**src/rtl/types_pkg.sv**
```systemverilog
// Shared scene/model/triangle types plus the streamer FSM encoding.
package types_pkg;

  localparam int MAX_OUTSTANDING_DEFAULT = 4;
  localparam int MODEL_ID_W = 8;
  localparam int TRI_IDX_W = 8;

  typedef enum logic [1:0] {IDLE, ISSUE, DRAIN} streamer_state_t;

  typedef struct packed {
    logic [MODEL_ID_W-1:0] model_id;
    logic [31:0]           transform;
  } modelinstance_t;

  typedef struct packed {
    logic last;
  } modelinstance_meta_t;

  typedef struct packed {
    logic [MODEL_ID_W-1:0] model_index;
    logic [TRI_IDX_W-1:0]  triangle_index;
  } modelbuf_read_t;

  typedef struct packed {
    logic [31:0] vertices;
  } triangle_t;

  typedef struct packed {
    logic last;
  } triangle_meta_t;

  typedef struct packed {
    logic [31:0] transform;
    triangle_t   triangle;
  } triangle_tf_t;

  typedef struct packed {
    logic triangle_last;
    logic model_last;
  } triangle_tf_meta_t;

endpackage

```
**src/rtl/skid_buffer.sv**
```systemverilog
// Two-entry valid/ready stage; in_ready depends only on the skid register,
// so upstream ready is registered while throughput stays at one beat per cycle.
module skid_buffer #(
  parameter type T = logic
) (
  input  logic clk,
  input  logic rstn,
  input  logic in_valid,
  output logic in_ready,
  input  T     in_data,
  output logic out_valid,
  input  logic out_ready,
  output T     out_data
);

  T     skid_data_p0;
  T     out_data_p1;
  logic skid_vld_p0;
  logic out_vld_p1;
  logic in_fire;
  logic load_out;

  assign in_ready  = !skid_vld_p0;
  assign in_fire   = in_valid && in_ready;
  assign load_out  = out_ready || !out_vld_p1;
  assign out_valid = out_vld_p1;
  assign out_data  = out_data_p1;

  always_ff @(posedge clk or negedge rstn) begin
    if (!rstn) begin
      out_vld_p1  <= 1'b0;
      skid_vld_p0 <= 1'b0;
    end else if (load_out) begin
      out_vld_p1  <= skid_vld_p0 || in_fire;
      skid_vld_p0 <= 1'b0;
    end else if (in_fire) begin
      skid_vld_p0 <= 1'b1;
    end
  end

  // stage p0 -> p1: the skid entry always drains before new input is taken
  always_ff @(posedge clk) begin
    if (load_out) out_data_p1 <= skid_vld_p0 ? skid_data_p0 : in_data;
    if (!load_out && in_fire) skid_data_p0 <= in_data;
  end

endmodule

```
**src/rtl/scene_triangle_streamer.sv**
```systemverilog
// Pairs each scene instance with its model's triangles, keeping several
// model-buffer reads in flight and discarding those issued past the last triangle.
module scene_triangle_streamer
  import types_pkg::*;
#(
  parameter int MAX_OUTSTANDING    = MAX_OUTSTANDING_DEFAULT,
  parameter int MAX_TRIANGLE_COUNT = 100
) (
  input  logic                clk,
  input  logic                rstn,
  input  logic                scene_in_valid,
  output logic                scene_in_ready,
  input  modelinstance_t      scene_in_data,
  input  modelinstance_meta_t scene_in_metadata,
  output logic                model_out_valid,
  input  logic                model_out_ready,
  output modelbuf_read_t      model_out_data,
  input  logic                model_in_valid,
  output logic                model_in_ready,
  input  triangle_t           model_in_data,
  input  triangle_meta_t      model_in_metadata,
  output logic                triangle_tf_out_valid,
  input  logic                triangle_tf_out_ready,
  output triangle_tf_t        triangle_tf_out_data,
  output triangle_tf_meta_t   triangle_tf_out_metadata,
  output logic                overrun_error
);

  localparam int OUT_W = $clog2(MAX_OUTSTANDING + 1);
  localparam logic [OUT_W-1:0]     OUT_MAX  = OUT_W'(MAX_OUTSTANDING);
  localparam logic [TRI_IDX_W-1:0] IDX_END  = TRI_IDX_W'(MAX_TRIANGLE_COUNT);
  localparam logic [TRI_IDX_W-1:0] IDX_LAST = TRI_IDX_W'(MAX_TRIANGLE_COUNT - 1);

  typedef struct packed {
    triangle_tf_t      data;
    triangle_tf_meta_t meta;
  } beat_t;

  streamer_state_t     state;
  modelinstance_t      cur, pend;
  modelinstance_meta_t cur_meta, pend_meta;
  logic                pend_valid, last_seen;
  logic [OUT_W-1:0]    outstanding, outstanding_next;
  logic [TRI_IDX_W-1:0] req_idx, rsp_idx;
  logic scene_fire, req_fire, rsp_fire, fwd_valid, fwd_ready;
  logic at_limit, model_done, go_next, load_cur;
  beat_t fwd_beat, out_beat;

  assign scene_in_ready  = !pend_valid;
  assign scene_fire      = scene_in_valid && scene_in_ready;
  assign model_out_valid = (state == ISSUE) && (outstanding < OUT_MAX) &&
                           (req_idx < IDX_END) && !last_seen;
  assign model_out_data  = '{model_index: cur.model_id, triangle_index: req_idx};
  assign req_fire        = model_out_valid && model_out_ready;
  assign fwd_valid       = (state == ISSUE) && model_in_valid;
  assign model_in_ready  = (state == DRAIN) || ((state == ISSUE) && fwd_ready);
  assign rsp_fire        = model_in_valid && model_in_ready;
  assign at_limit        = (rsp_idx == IDX_LAST);
  assign model_done      = (state == ISSUE) && rsp_fire && (model_in_metadata.last || at_limit);

  always_comb begin
    outstanding_next = outstanding;
    if (req_fire && !rsp_fire)      outstanding_next = outstanding + OUT_W'(1);
    else if (rsp_fire && !req_fire) outstanding_next = outstanding - OUT_W'(1);
  end

  // A finished model hands over immediately when nothing is left in flight.
  assign go_next  = (model_done || (state == DRAIN)) && (outstanding_next == '0);
  assign load_cur = pend_valid && ((state == IDLE) || go_next);

  always_ff @(posedge clk or negedge rstn) begin
    if (!rstn) begin
      state         <= IDLE;
      pend_valid    <= 1'b0;
      outstanding   <= '0;
      req_idx       <= '0;
      rsp_idx       <= '0;
      last_seen     <= 1'b0;
      overrun_error <= 1'b0;
    end else begin
      outstanding <= outstanding_next;
      if (req_fire) req_idx <= req_idx + TRI_IDX_W'(1);
      if ((state == ISSUE) && rsp_fire) rsp_idx <= rsp_idx + TRI_IDX_W'(1);
      if (scene_fire) pend_valid <= 1'b1;
      if (model_done) begin
        last_seen <= 1'b1;
        if (at_limit && !model_in_metadata.last) overrun_error <= 1'b1;
      end
      case (state)
        IDLE:    state <= IDLE;
        ISSUE:   if (model_done) state <= go_next ? IDLE : DRAIN;
        DRAIN:   if (go_next) state <= IDLE;
        default: state <= IDLE;
      endcase
      if (load_cur) begin
        state      <= ISSUE;
        pend_valid <= 1'b0;
        req_idx    <= '0;
        rsp_idx    <= '0;
        last_seen  <= 1'b0;
      end
    end
  end

  always_ff @(posedge clk) begin
    if (scene_fire) begin
      pend      <= scene_in_data;
      pend_meta <= scene_in_metadata;
    end
    if (load_cur) begin
      cur      <= pend;
      cur_meta <= pend_meta;
    end
  end

  assign fwd_beat = '{
    data: '{transform: cur.transform, triangle: model_in_data},
    meta: '{triangle_last: model_in_metadata.last || at_limit, model_last: cur_meta.last}
  };

  // response -> registered output stage
  skid_buffer #(.T(beat_t)) u_out_stage (
    .clk       (clk),
    .rstn      (rstn),
    .in_valid  (fwd_valid),
    .in_ready  (fwd_ready),
    .in_data   (fwd_beat),
    .out_valid (triangle_tf_out_valid),
    .out_ready (triangle_tf_out_ready),
    .out_data  (out_beat)
  );

  assign triangle_tf_out_data     = out_beat.data;
  assign triangle_tf_out_metadata = out_beat.meta;

endmodule

```
**config.mk**
```make
export PLATFORM = asap7
export DESIGN_NAME = scene_triangle_streamer
export DESIGN_NICKNAME = d
export VERILOG_FILES = /design/src/rtl/types_pkg.sv /design/src/rtl/skid_buffer.sv /design/src/rtl/scene_triangle_streamer.sv
export SDC_FILE = /design/constraint.sdc
export NUM_CORES = 1
export LEC_CHECK = 0
export BUFFER_PORTS_ARGS = -buffer_cell BUFx4_ASAP7_75t_R
export CORE_UTILIZATION = 53
export CORNER = BC
export DETAILED_ROUTE_END_ITERATION = 6
export PLACE_DENSITY = 0.78
export SKIP_LAST_GASP = 1
export SYNTH_ARGS = -nofsm -noshare
export SYNTH_HDL_FRONTEND = slang
export SYNTH_SLANG_ARGS = --single-unit
export TNS_END_PERCENT = 20
```
**constraint.sdc**
```tcl
# times in ps, capacitances in fF
create_clock -name clk -period 220 [get_ports clk]
set_input_delay 22 -clock clk [delete_from_list [all_inputs] [get_ports clk]]
set_output_delay 22 -clock clk [all_outputs]
set_load 10 [all_outputs]
```
==> impl_metrics.tcl, run 1 <==
set metrics [dict create \
    detailroute.via_count 12846 \
    report.final.setup_viol 45 \
    grt.m2_usage 0.259 \
    slew_headroom 0.561 \
    clk_root_buffer_cell "BUFx4_ASAP7_75t_R" \
    maxClockFrequency_mhz 4410 \
    track_usage 0.110 \
    synth_largest_area_cell "DFFHQNx1_ASAP7_75t_R" \
    drive_gt1_frac 0.430 \
    tns_ps -129 \
    clock_tree_from_tritoncts "done" \
    critical_path.endpoint_type "flop" \
    crit_end "cur[11]$_DFFE_PP_" \
    period_needed_ps 227 \
    worst_slew_pin_slew_ps 140 \
    crit-reg2reg-launch "state[0]$_DFFE_PN0P_" \
    drt_pre_antenna_iters 4 \
    syn_area_um2 163 \
    die_ht_um 19.5 \
    leakage_nw 133 \
    source_to_sink_clock_delay_at_the_later_pin_of_the_worst_skew_pair_ps 74 \
    timing.hold.worst.class "in -> reg" \
    antenna_left 0 \
    max_cap_viol_count 0 \
    pin_count_of_the_biggest_net_entering_global_routing 86 \
    synth_top_area_share 0.382 \
    skew_ps 5.39 \
    post-route-drc-count 0 \
    yosys_most_used_dff "DFFHQNx1_ASAP7_75t_R" \
    final-hold-violation-count 0 \
    dp_cells 1558 \
    rows 64 \
    grt_overflow_total 0 \
    grt_first_pass_wirelength_um 5720 \
    worst-setup-path-type "reg -> reg" \
    areaGrowthSynthToFinish_pct 27.5 \
    cts_buffer_depth 3 \
    post_drt_via_cell_ratio 6.99 \
    initial_core_util 0.540 \
    antenna_cells_inserted 0 \
    h-tree-depth 1 \
    failed_checks "setup timing" \
    routedWlPerCell_um 1.92 \
    placement.io_buffers 166 \
    detailedPlace.worstSlack_ps -8.38 \
    dp_hpwl_um 2210 \
    m4_track_usage_gr 0.0200 \
    floorplan.io_pins 167 \
    ir_worst_vdd_mv 13.8 \
    synth_top_cells_by_area "DFFHQNx1_ASAP7_75t_R (38%), OA211x2_ASAP7_75t_R (11%), NAND2x1_ASAP7_75t_R (10%)" \
    nets 1777 \
    cts_sinks 240 \
    cp.arrival_ps 296 \
    r2r_end "cur[11]$_DFFE_PP_" \
    busiest_metal_layer_after_global_routing "M2" \
    synthesis.instances 1284 \
    fin_ws_ps -6.98 \
    unrepaired_setup_endpoints_after_global_routing "true" \
    yosysWarningCount 1 \
    syn-mean-instance-area_um2 0.127 \
    clkSlewWorstSetupHoldPaths_ps 13 \
    pwr_cell_area_mw_per_mm2 46200 \
    timing.final.crit_share 1.03 \
    worstRegToRegCells 7 \
    report.final.slew_viol_count 0 \
    gp_congestion 0.551 \
    run_status "complete, but fails checks" \
    report.power.total_mw 9.62 \
    die_area_um2 382 \
    critical_path_peak_fanout 16 \
    ys_async_sr_fraction 0.108 \
    cts_inserted_buffers 27 \
    synth_cell_types 30 \
    global_route.usage.m3 0.229 \
    worst_setup_path_start_kind "flop" \
    cp_data_required_time_ps 289 \
    post-route-util 0.689 \
    grt_pass1_vias 12025 \
    ys_seq_elements 240 \
    finalNonFillerCells 1838 \
    routed_wl_um 3540 \
    dr.first_iter.drc_count 358 \
    worst_setup_startpoint "state[0]$_DFFE_PN0P_" \
    fp.dieW_um 19.5 \
    synth_sequential_area_ratio 0.443 \
    floorplan.core_area_um2 302 \
    flop_to_flop_setup_slack_ps -7 \
]
## stage by stage
stage               hold WS, ps  cell area (um^2)
detailed placement         32.5               184
floorplan                  5.10               164
CTS                      0.0299               207
finish                     4.18               208
global placement           32.5               184
global route              0.509               208
## cells in the mapped netlist (all sizes together), types with 4 or more instances
master / number
AND2: 14
AND3: 49
AND4: 11
AO21: 119
AO22: 6
AOI21: 38
BUF: 106
DFFASRHQN: 26
DFFHQN: 214
INV: 166
NAND2: 188
NOR2: 38
OA21: 36
OA211: 149
OR2: 4
OR3: 94
XNOR2: 8
XOR2: 4
## routing by layer
layer,vias to the layer above,share of wire,wire length (um)
M2,6908,0.38,1350
M4,129,0.086,306
M6,0,0,0
M5,0,0.034,120
M1,5082,-,-
M7,-,0,0
M3,727,0.50,1760
## state kept, by name, summed over array words and instances, names as in the netlist
name,cells
cur,32
cur_meta,1
last_seen,1
model_out_data,8
outstanding,3
overrun_error,1
pend,40
pend_meta,1
pend_valid,1
req_idx,8
rsp_idx,8
state,2
u_out_stage.out_data,66
u_out_stage.out_valid,1
u_out_stage.skid_data_p0,66
u_out_stage.skid_vld_p0,1
## layout by cell type (no fill, tap or decap), types with 37 or more instances in the layout
cell	count
AND3x1_ASAP7_75t_R	48
AO21x1_ASAP7_75t_R	118
AOI21x1_ASAP7_75t_R	38
BUFx2_ASAP7_75t_R	241
BUFx3_ASAP7_75t_R	47
BUFx4_ASAP7_75t_R	167
DFFHQNx1_ASAP7_75t_R	214
INVx1_ASAP7_75t_R	163
NAND2x1_ASAP7_75t_R	187
NOR2x1_ASAP7_75t_R	37
OA211x2_ASAP7_75t_R	149
OR3x1_ASAP7_75t_R	92
## worst max-delay path, stage by stage (launching register included)
cell and delay, ps:
DFFASRHQNx1_ASAP7_75t_R 52, INVx2_ASAP7_75t_R 14, OR3x2_ASAP7_75t_R 33, AO21x1_ASAP7_75t_R 19, OR3x1_ASAP7_75t_R 25, AO21x2_ASAP7_75t_R 28, BUFx6f_ASAP7_75t_R 20, OA211x2_ASAP7_75t_R 26
## cells by family after synthesis
kind of cell	synth area share
and+or+nand+nor	0.222
AOI/OAI and AO/OA	0.228
buffers and inverters	0.0944
DFF	0.443
xor gates and xnor gates	0.0118
other	0.000268
## worst min path at each step
stage	cells past startpoint	end	slack, ps	start
2_1_floorplan	0	last_seen$_DFFE_PN0P_	5	rstn
3_5_place_dp	1	req_idx[0]$_DFFE_PN0P_	33	rstn
5_1_grt	5	pend[12]$_DFFE_PP_	0.5	scene_in_data[12]
6_report	5	pend[12]$_DFFE_PP_	4	scene_in_data[12]
3_3_place_gp	1	req_idx[0]$_DFFE_PN0P_	32	rstn
4_1_cts	5	pend[4]$_DFFE_PP_	0.03	scene_in_data[4]
## area by class of cell
cell class	instances	area, um^2
sequential	240	72.3
tie	26	1.14
inverter	166	7.30
clock inverter	1	0.0729
tap	128	3.73
multi-input combinational	771	76.2
timing repair buffer	465	41.9
fill	1389	94.1
clock buffer	41	5.58
## power by group
part           internal (mW)  switching [mW]
sequential              2.94           0.431
combinational           2.44            2.64
clock                  0.617           0.560
## what timing repair did
action                                  CTS  global route
hold buffers                            220             8
pin swaps                                 8             1
hold endpoints to repair                139             8
gates resized for setup                  14             6
cloned                                    1             1
endpoints found under the setup margin   73            95
setup buffers                             7             1
Power figures use the tool's default switching activity.
==> run 2: changes to the inputs <==
--- a/config.mk
+++ b/config.mk
@@ -13,5 +13,7 @@
 export SKIP_LAST_GASP = 1
 export SYNTH_ARGS = -nofsm -noshare
 export SYNTH_HDL_FRONTEND = slang
+export SYNTH_HIERARCHICAL = 1
+export SYNTH_MINIMUM_KEEP_SIZE = 0
 export SYNTH_SLANG_ARGS = --single-unit
 export TNS_END_PERCENT = 20
==> run 2 against run 1 <==
  * The run still ends with setup timing unresolved
  * Sequential share of layout area rose by 0.17 points
  * Combinational power increased by 2%
  * Maximum frequency decreased by 0.52%
==> impl_metrics.tcl, run 2 <==
set metrics [dict create \
    cts_sinks 240 \
    placement.io_buffers 166 \
    slew_headroom 0.501 \
    tns_ps -246 \
    yosysMostFrequentCell "DFFHQNx1_ASAP7_75t_R" \
    post-route-drc-count 0 \
    layout_common_cells "BUFx2_ASAP7_75t_R (237), DFFHQNx1_ASAP7_75t_R (214), INVx1_ASAP7_75t_R (192)" \
    unrepaired_setup_endpoints_after_global_routing "true" \
    skew_ps 6.39 \
    worst-setup-path-type "reg -> reg" \
    ys_seq_elements 240 \
    pwr_cell_area_mw_per_mm2 49000 \
    antenna_cells_inserted 0 \
    path_buf_inv 4 \
    dr.first_iter.drc_count 453 \
    yosysWarningCount 33 \
    run_status "complete, but fails checks" \
    report.final.slew_viol_count 0 \
    fin_ws_ps -8.16 \
    placed_cell_area_um2 182 \
    report.final.setup_viol 60 \
    worst_slew_pin_slew_ps 160 \
    dp_cells 1504 \
    ir_worst_vdd_mv 11.1 \
    maxClockFrequency_mhz 4380 \
    critical-path-max-stage-delay_ps 49 \
    rows 64 \
    nets 1726 \
    layout.cells.most_common "BUFx2_ASAP7_75t_R" \
    ys_async_sr_fraction 0.108 \
    timing.final.crit_share 1.04 \
    initial_core_util 0.538 \
    track_usage 0.103 \
    timing.critical_path.cells "INVx2 > BUFx3 > BUFx3 > AND3x1 > OA21x2 > AND4x2 > BUFx6f > OR5x1 > OA211x2" \
    worst_path_max_delay_cell "DFFASRHQNx1_ASAP7_75t_R" \
    synth_sequential_area_ratio 0.445 \
    path_delay_family "simple AND/OR/NAND/NOR gates" \
    die_area_um2 380 \
    worstRegToRegCells 9 \
    crit-reg2reg-launch "state[1]$_DFFE_PN0P_" \
    flop_to_flop_setup_slack_ps -8 \
    post_drt_via_cell_ratio 6.93 \
    synth_top_area_share 0.385 \
    floorplan.core_area_um2 301 \
    synthesis.instances 1229 \
    cp.arrival_ps 290 \
    clkSlewWorstSetupHoldPaths_ps 13 \
    timing.hold.worst.class "in -> reg" \
    fin_area_um2 207 \
    grt_first_pass_wirelength_um 5360 \
    drive_gt1_frac 0.461 \
    clk_root_buffer_cell "BUFx4_ASAP7_75t_R" \
    worst_setup_path_start_kind "flop" \
    cts_inserted_buffers 27 \
    critical_path.endpoint_type "flop" \
    critical_path.most_common_cell "BUFx3_ASAP7_75t_R" \
    failed_checks "setup timing" \
    grt_pass1_vias 11299 \
    h-tree-depth 1 \
    synth_largest_area_cell "DFFHQNx1_ASAP7_75t_R" \
    detailroute.via_count 12417 \
    die_ht_um 19.5 \
    fp.dieW_um 19.5 \
    cts_buffer_depth 3 \
    areaGrowthSynthToFinish_pct 27.7 \
    final.fill_count 1369 \
    grt_overflow_total 0 \
    dp_hpwl_um 2150 \
    finalNonFillerCells 1793 \
    r2r_end "cur[25]$_DFFE_PP_" \
    endpoint_of_the_worst_hold_path "u_out_stage/out_data[46]$_DFFE_PP_" \
    antenna_left 0 \
    critical_path_peak_fanout 19 \
    yosys_most_used_dff "DFFHQNx1_ASAP7_75t_R" \
    routedWlPerCell_um 1.89 \
    hold_slack_ps 2.76 \
    post-route-util 0.687 \
    routed_wl_um 3390 \
    syn-mean-instance-area_um2 0.132 \
    synth_top_cells_by_area "DFFHQNx1_ASAP7_75t_R (38%), OA211x2_ASAP7_75t_R (8.3%), NAND2x1_ASAP7_75t_R (6.4%)" \
    synthTopCellsByCount "DFFHQNx1_ASAP7_75t_R (214), INVx1_ASAP7_75t_R (193), NAND2x1_ASAP7_75t_R (118), OA211x2_ASAP7_75t_R (115), AO21x1_ASAP7_75t_R (75)" \
    pin_count_of_the_biggest_net_entering_global_routing 78 \
    drt_pre_antenna_iters 4 \
    clock_tree_from_tritoncts "done" \
    cp_data_required_time_ps 282 \
    period_needed_ps 228 \
    hold_startpoint "triangle_tf_out_ready" \
    gp_congestion 0.545 \
    hold_path_depth 4 \
    synth_cell_types 40 \
    max_cap_viol_count 0 \
    floorplan.io_pins 167 \
    leakage_nw 124 \
    final-hold-violation-count 0 \
    syn_area_um2 162 \
    source_to_sink_clock_delay_at_the_later_pin_of_the_worst_skew_pair_ps 73 \
]
-- run 2: per-layer routing --
metal | wire length, um | share of wire | global-route usage
M7 | 0 | 0 | 0
M5 | 95 | 0.028 | 0.0213
M2 | 1360 | 0.40 | 0.254
M6 | 0 | 0 | 0
M4 | 306 | 0.090 | 0.0225
M3 | 1620 | 0.48 | 0.202
-- run 2: where the power goes --
part	switching (mW)	total [mW]	internal, mW
combinational	2.73	5.20	2.46
sequential	0.514	3.57	3.06
clock	0.583	1.39	0.804
total	3.83	10.2	6.32
-- run 2: what timing repair did --
| action | in CTS | in global routing |
|---|---|---|
| pin swaps | 6 | 1 |
| hold buffers | 205 | 23 |
| gates cloned | 0 | 2 |
| resized for setup | 8 | 12 |
| hold endpoints to repair | 137 | 23 |
| setup endpoints to repair | 20 | 73 |
| setup buffers | 7 | 4 |
-- run 2: worst register-to-register path: stages, from the launching register on --
cell and delay, ps:
DFFASRHQNx1_ASAP7_75t_R 49, INVx2_ASAP7_75t_R 13, BUFx3_ASAP7_75t_R 14, BUFx3_ASAP7_75t_R 12, AND3x1_ASAP7_75t_R 19, OA21x2_ASAP7_75t_R 17
AND4x2_ASAP7_75t_R 32, BUFx6f_ASAP7_75t_R 21, OR5x1_ASAP7_75t_R 22, OA211x2_ASAP7_75t_R 20
-- run 2: worst max-delay path by stage --
| stage | cells past startpoint | end | from |
|---|---|---|---|
| CTS | 9 | req_idx[1]$_DFFE_PN0P_ | state[0]$_DFFE_PN0P_ |
| global route | 4 | model_out_valid | req_idx[4]$_DFFE_PN0P_ |
| floorplan | 6 | rsp_idx[7]$_DFFE_PN0P_ | state[1]$_DFFE_PN0P_ |
| global placement | 6 | rsp_idx[7]$_DFFE_PN0P_ | state[1]$_DFFE_PN0P_ |
| detailed placement | 6 | rsp_idx[7]$_DFFE_PN0P_ | state[1]$_DFFE_PN0P_ |
| finish | 9 | cur[25]$_DFFE_PP_ | state[1]$_DFFE_PN0P_ |
-- run 2: cell families (layout without fill, tap and decap cells) --
group	Yosys count	count (layout)	synth area share
AND/OR/NAND/NOR	316	316	0.185
buffers and inverters	304	716	0.113
XOR/XNOR	10	10	0.00988
flip-flops	240	240	0.445
other	2	26	0.000539
AO/OA/AOI/OAI	357	357	0.246
-- run 2: area by class of cell --
type,count,area (um^2),area share
Clock buffer,48,7.14,0.0345
Inverter,195,8.59,0.0415
Multi-Input combinational cell,683,72.0,0.347
Sequential cell,240,72.3,0.349
Tap cell,128,3.73,0.0180
Tie cell,26,1.14,0.00549
Timing Repair Buffer,473,42.3,0.204
-- run 2: metrics by stage --
| stage | total power, mW | setup WS (ps) |
|---|---|---|
| 3_3_place_gp | 8.40 | -1.18 |
| 2_1_floorplan | 7.65 | -14.8 |
| 5_1_grt | 10.4 | -13.8 |
| 3_5_place_dp | 8.45 | -3.72 |
| 4_1_cts | 10.1 | -6.93 |
| 6_report | 10.2 | -8.16 |
==> run 3: changes to the inputs <==
--- a/config.mk
+++ b/config.mk
@@ -13,7 +13,5 @@
 export SKIP_LAST_GASP = 1
 export SYNTH_ARGS = -nofsm -noshare
 export SYNTH_HDL_FRONTEND = slang
-export SYNTH_HIERARCHICAL = 1
-export SYNTH_MINIMUM_KEEP_SIZE = 0
 export SYNTH_SLANG_ARGS = --single-unit
 export TNS_END_PERCENT = 20
==> constraint.sdc (replaced) <==
# times in ps, capacitances in fF
create_clock -name clk -period 220 [get_ports clk]
set_input_delay 22 -clock clk [delete_from_list [all_inputs] [get_ports clk]]
set_output_delay 22 -clock clk [all_outputs]
set_load 0.5 [all_outputs]
==> run 3 against run 2 <==
  * The run still ends with setup timing unresolved
  * Register-to-register slack gained 6 ps
  * Critical path depth shrank 2
  * Cell area rose by 0.38%
  * Sequential cell count stayed put
  * First-iteration DRC count down 13%
  * Critical endpoint is now cur[11]$_DFFE_PP_
==> impl_metrics.tcl, run 3 (synthesis results as in run 1) <==
set metrics [dict create \
    areaGrowthSynthToFinish_pct 27.4 \
    layout_common_cells "BUFx2_ASAP7_75t_R (240), DFFHQNx1_ASAP7_75t_R (214), NAND2x1_ASAP7_75t_R (187)" \
    clk_root_buffer_cell "BUFx4_ASAP7_75t_R" \
    critical_path.endpoint_type "flop" \
    nets 1775 \
    leakage_nw 133 \
    routed_wl_um 3530 \
    clkSlewWorstSetupHoldPaths_ps 13 \
    fin_area_um2 208 \
    antenna_cells_inserted 0 \
    skew_ps 5.34 \
    grt_pass1_vias 12018 \
    multiInputGateArea_um2 76.1 \
    grt_overflow_total 0 \
    fp.dieW_um 19.5 \
    gp_congestion 0.551 \
    cp_data_required_time_ps 283 \
    finalNonFillerCells 1836 \
    drt_pre_antenna_iters 4 \
    critical_path_peak_fanout 35 \
    grt_first_pass_wirelength_um 5720 \
    floorplan.io_pins 167 \
    post-route-drc-count 0 \
    m4_wirelength_um 299 \
    hold_slack_ps 3.49 \
    source_to_sink_clock_delay_at_the_later_pin_of_the_worst_skew_pair_ps 74 \
    max_cap_viol_count 0 \
    slew_headroom 0.574 \
    cp.arrival_ps 285 \
    pwr_cell_area_mw_per_mm2 42400 \
    report.final.setup_viol 14 \
    final.fill_count 1405 \
    timing.final.crit_share 1.01 \
    worst_setup_path_start_kind "flop" \
    placement.io_buffers 166 \
    rows 64 \
    worst-setup-path-type "reg -> reg" \
    die_area_um2 382 \
    antenna_left 0 \
    pin_count_of_the_biggest_net_entering_global_routing 86 \
    post_drt_via_cell_ratio 6.99 \
    maxClockFrequency_mhz 4490 \
    dr.first_iter.drc_count 396 \
    die_ht_um 19.5 \
    worstRegToRegCells 7 \
    wl_m3_um 1760 \
    placed_cell_area_um2 184 \
    initial_core_util 0.540 \
    layout.cells.most_common "BUFx2_ASAP7_75t_R" \
    dp_hpwl_um 2210 \
    floorplan.core_area_um2 302 \
    report.final.slew_viol_count 0 \
    dp_cells 1558 \
    cts_sinks 240 \
    clock_tree_from_tritoncts "done" \
    hold_path_depth 5 \
    routedWlPerCell_um 1.92 \
    route.layer.m2.wl_um 1350 \
    timing.hold.worst.class "in -> reg" \
    fin_ws_ps -2.52 \
    detailroute.via_count 12827 \
    worst_slew_pin_slew_ps 136 \
    unrepaired_setup_endpoints_after_global_routing "true" \
    seq_area_um2 72.3 \
    h-tree-depth 1 \
    cts_buffer_depth 3 \
    period_needed_ps 223 \
    track_usage 0.110 \
    cts_inserted_buffers 27 \
    failed_checks "setup timing" \
    run_status "complete, but fails checks" \
    drive_gt1_frac 0.430 \
    final-hold-violation-count 0 \
    ir_worst_vdd_mv 13.6 \
]
## run 3: cell types whose count changed in the layout (fill, tap and decap cells not counted), moves of 34 or more
| cell | previous run | this run |
|---|---|---|
| AO21x1_ASAP7_75t_R | 75 | 118 |
| OA211x2_ASAP7_75t_R | 115 | 149 |
| OR5x1_ASAP7_75t_R | 44 | 1 |
| OR3x1_ASAP7_75t_R | 5 | 92 |
| AO21x2_ASAP7_75t_R | 40 | 1 |
| NAND2x1_ASAP7_75t_R | 118 | 187 |
| OA22x2_ASAP7_75t_R | 41 | 0 |
## run 3: final timing paths
| kind | from | to | slack, ps |
|---|---|---|---|
| worst max-delay path | state[1]$_DFFE_PN0P_ | cur[11]$_DFFE_PP_ | -3 |
| worst min-delay path | scene_in_data[12] | pend[12]$_DFFE_PP_ | 3 |
| worst max register to register | state[1]$_DFFE_PN0P_ | cur[11]$_DFFE_PP_ | -3 |
| worst min register to register | u_out_stage.out_data[21]$_DFFE_PP_ | u_out_stage.out_data[21]$_DFFE_PP_ | 36 |
| max in group asynchronous | rstn | rsp_idx[7]$_DFFE_PN0P_ | 183 |
| min in group asynchronous | rstn | req_idx[7]$_DFFE_PN0P_ | 13 |
## run 3: metrics by stage
stage	setup WS [ps]	TNS (ps)	util	power [mW]
floorplan	-7.66	-159	-	6.64
global placement	-5.70	-149	0.609	7.39
detailed placement	-8.38	-305	0.609	7.46
CTS	-4.80	-5.82	0.684	8.75
global route	-6.75	-171	0.688	9.07
finish	-2.52	-16.2	0.688	8.81
## run 3: routing by layer
metal  GRT usage  vias up  part of all wire
M4        0.0200      125             0.085
M6             0        0                 0
M2         0.259     6900              0.38
M7             0        -                 0
M3         0.229      724              0.50
M1             -     5078                 -
M5        0.0251        0             0.032
## run 3: report_power, final
group	internal [mW]	switching, mW	leakage, nW
sequential	2.94	0.431	36.2
combinational	2.41	1.85	92.1
clock	0.617	0.562	4.60
total	5.97	2.84	133
## run 3: layout make-up
| cell class | instances | share of cell area |
|---|---|---|
| timing repair buffer | 463 | 0.201 |
| inverter | 166 | 0.0351 |
| multi-input combinational | 771 | 0.366 |
| tie | 26 | 0.00547 |
| clock inverter | 1 | 0.000351 |
| clock buffer | 41 | 0.0269 |
| sequential | 240 | 0.347 |
| tap | 128 | 0.0179 |
## run 3: timing repair
action,4_1_cts,5_1_grt
resized for setup,12,5
gates cloned,1,0
pin swaps,5,1
setup buffers,3,4
setup endpoints to repair,73,87
hold endpoints to repair,139,6
hold buffers,222,6
## run 3: worst max-delay path: stages, from the launching register on
cell and delay, ps:
DFFASRHQNx1_ASAP7_75t_R 45, BUFx3_ASAP7_75t_R 19, BUFx3_ASAP7_75t_R 16, AND4x2_ASAP7_75t_R 31, AO21x1_ASAP7_75t_R 21, BUFx6f_ASAP7_75t_R 24, OA211x2_ASAP7_75t_R 27, OA211x2_ASAP7_75t_R 20
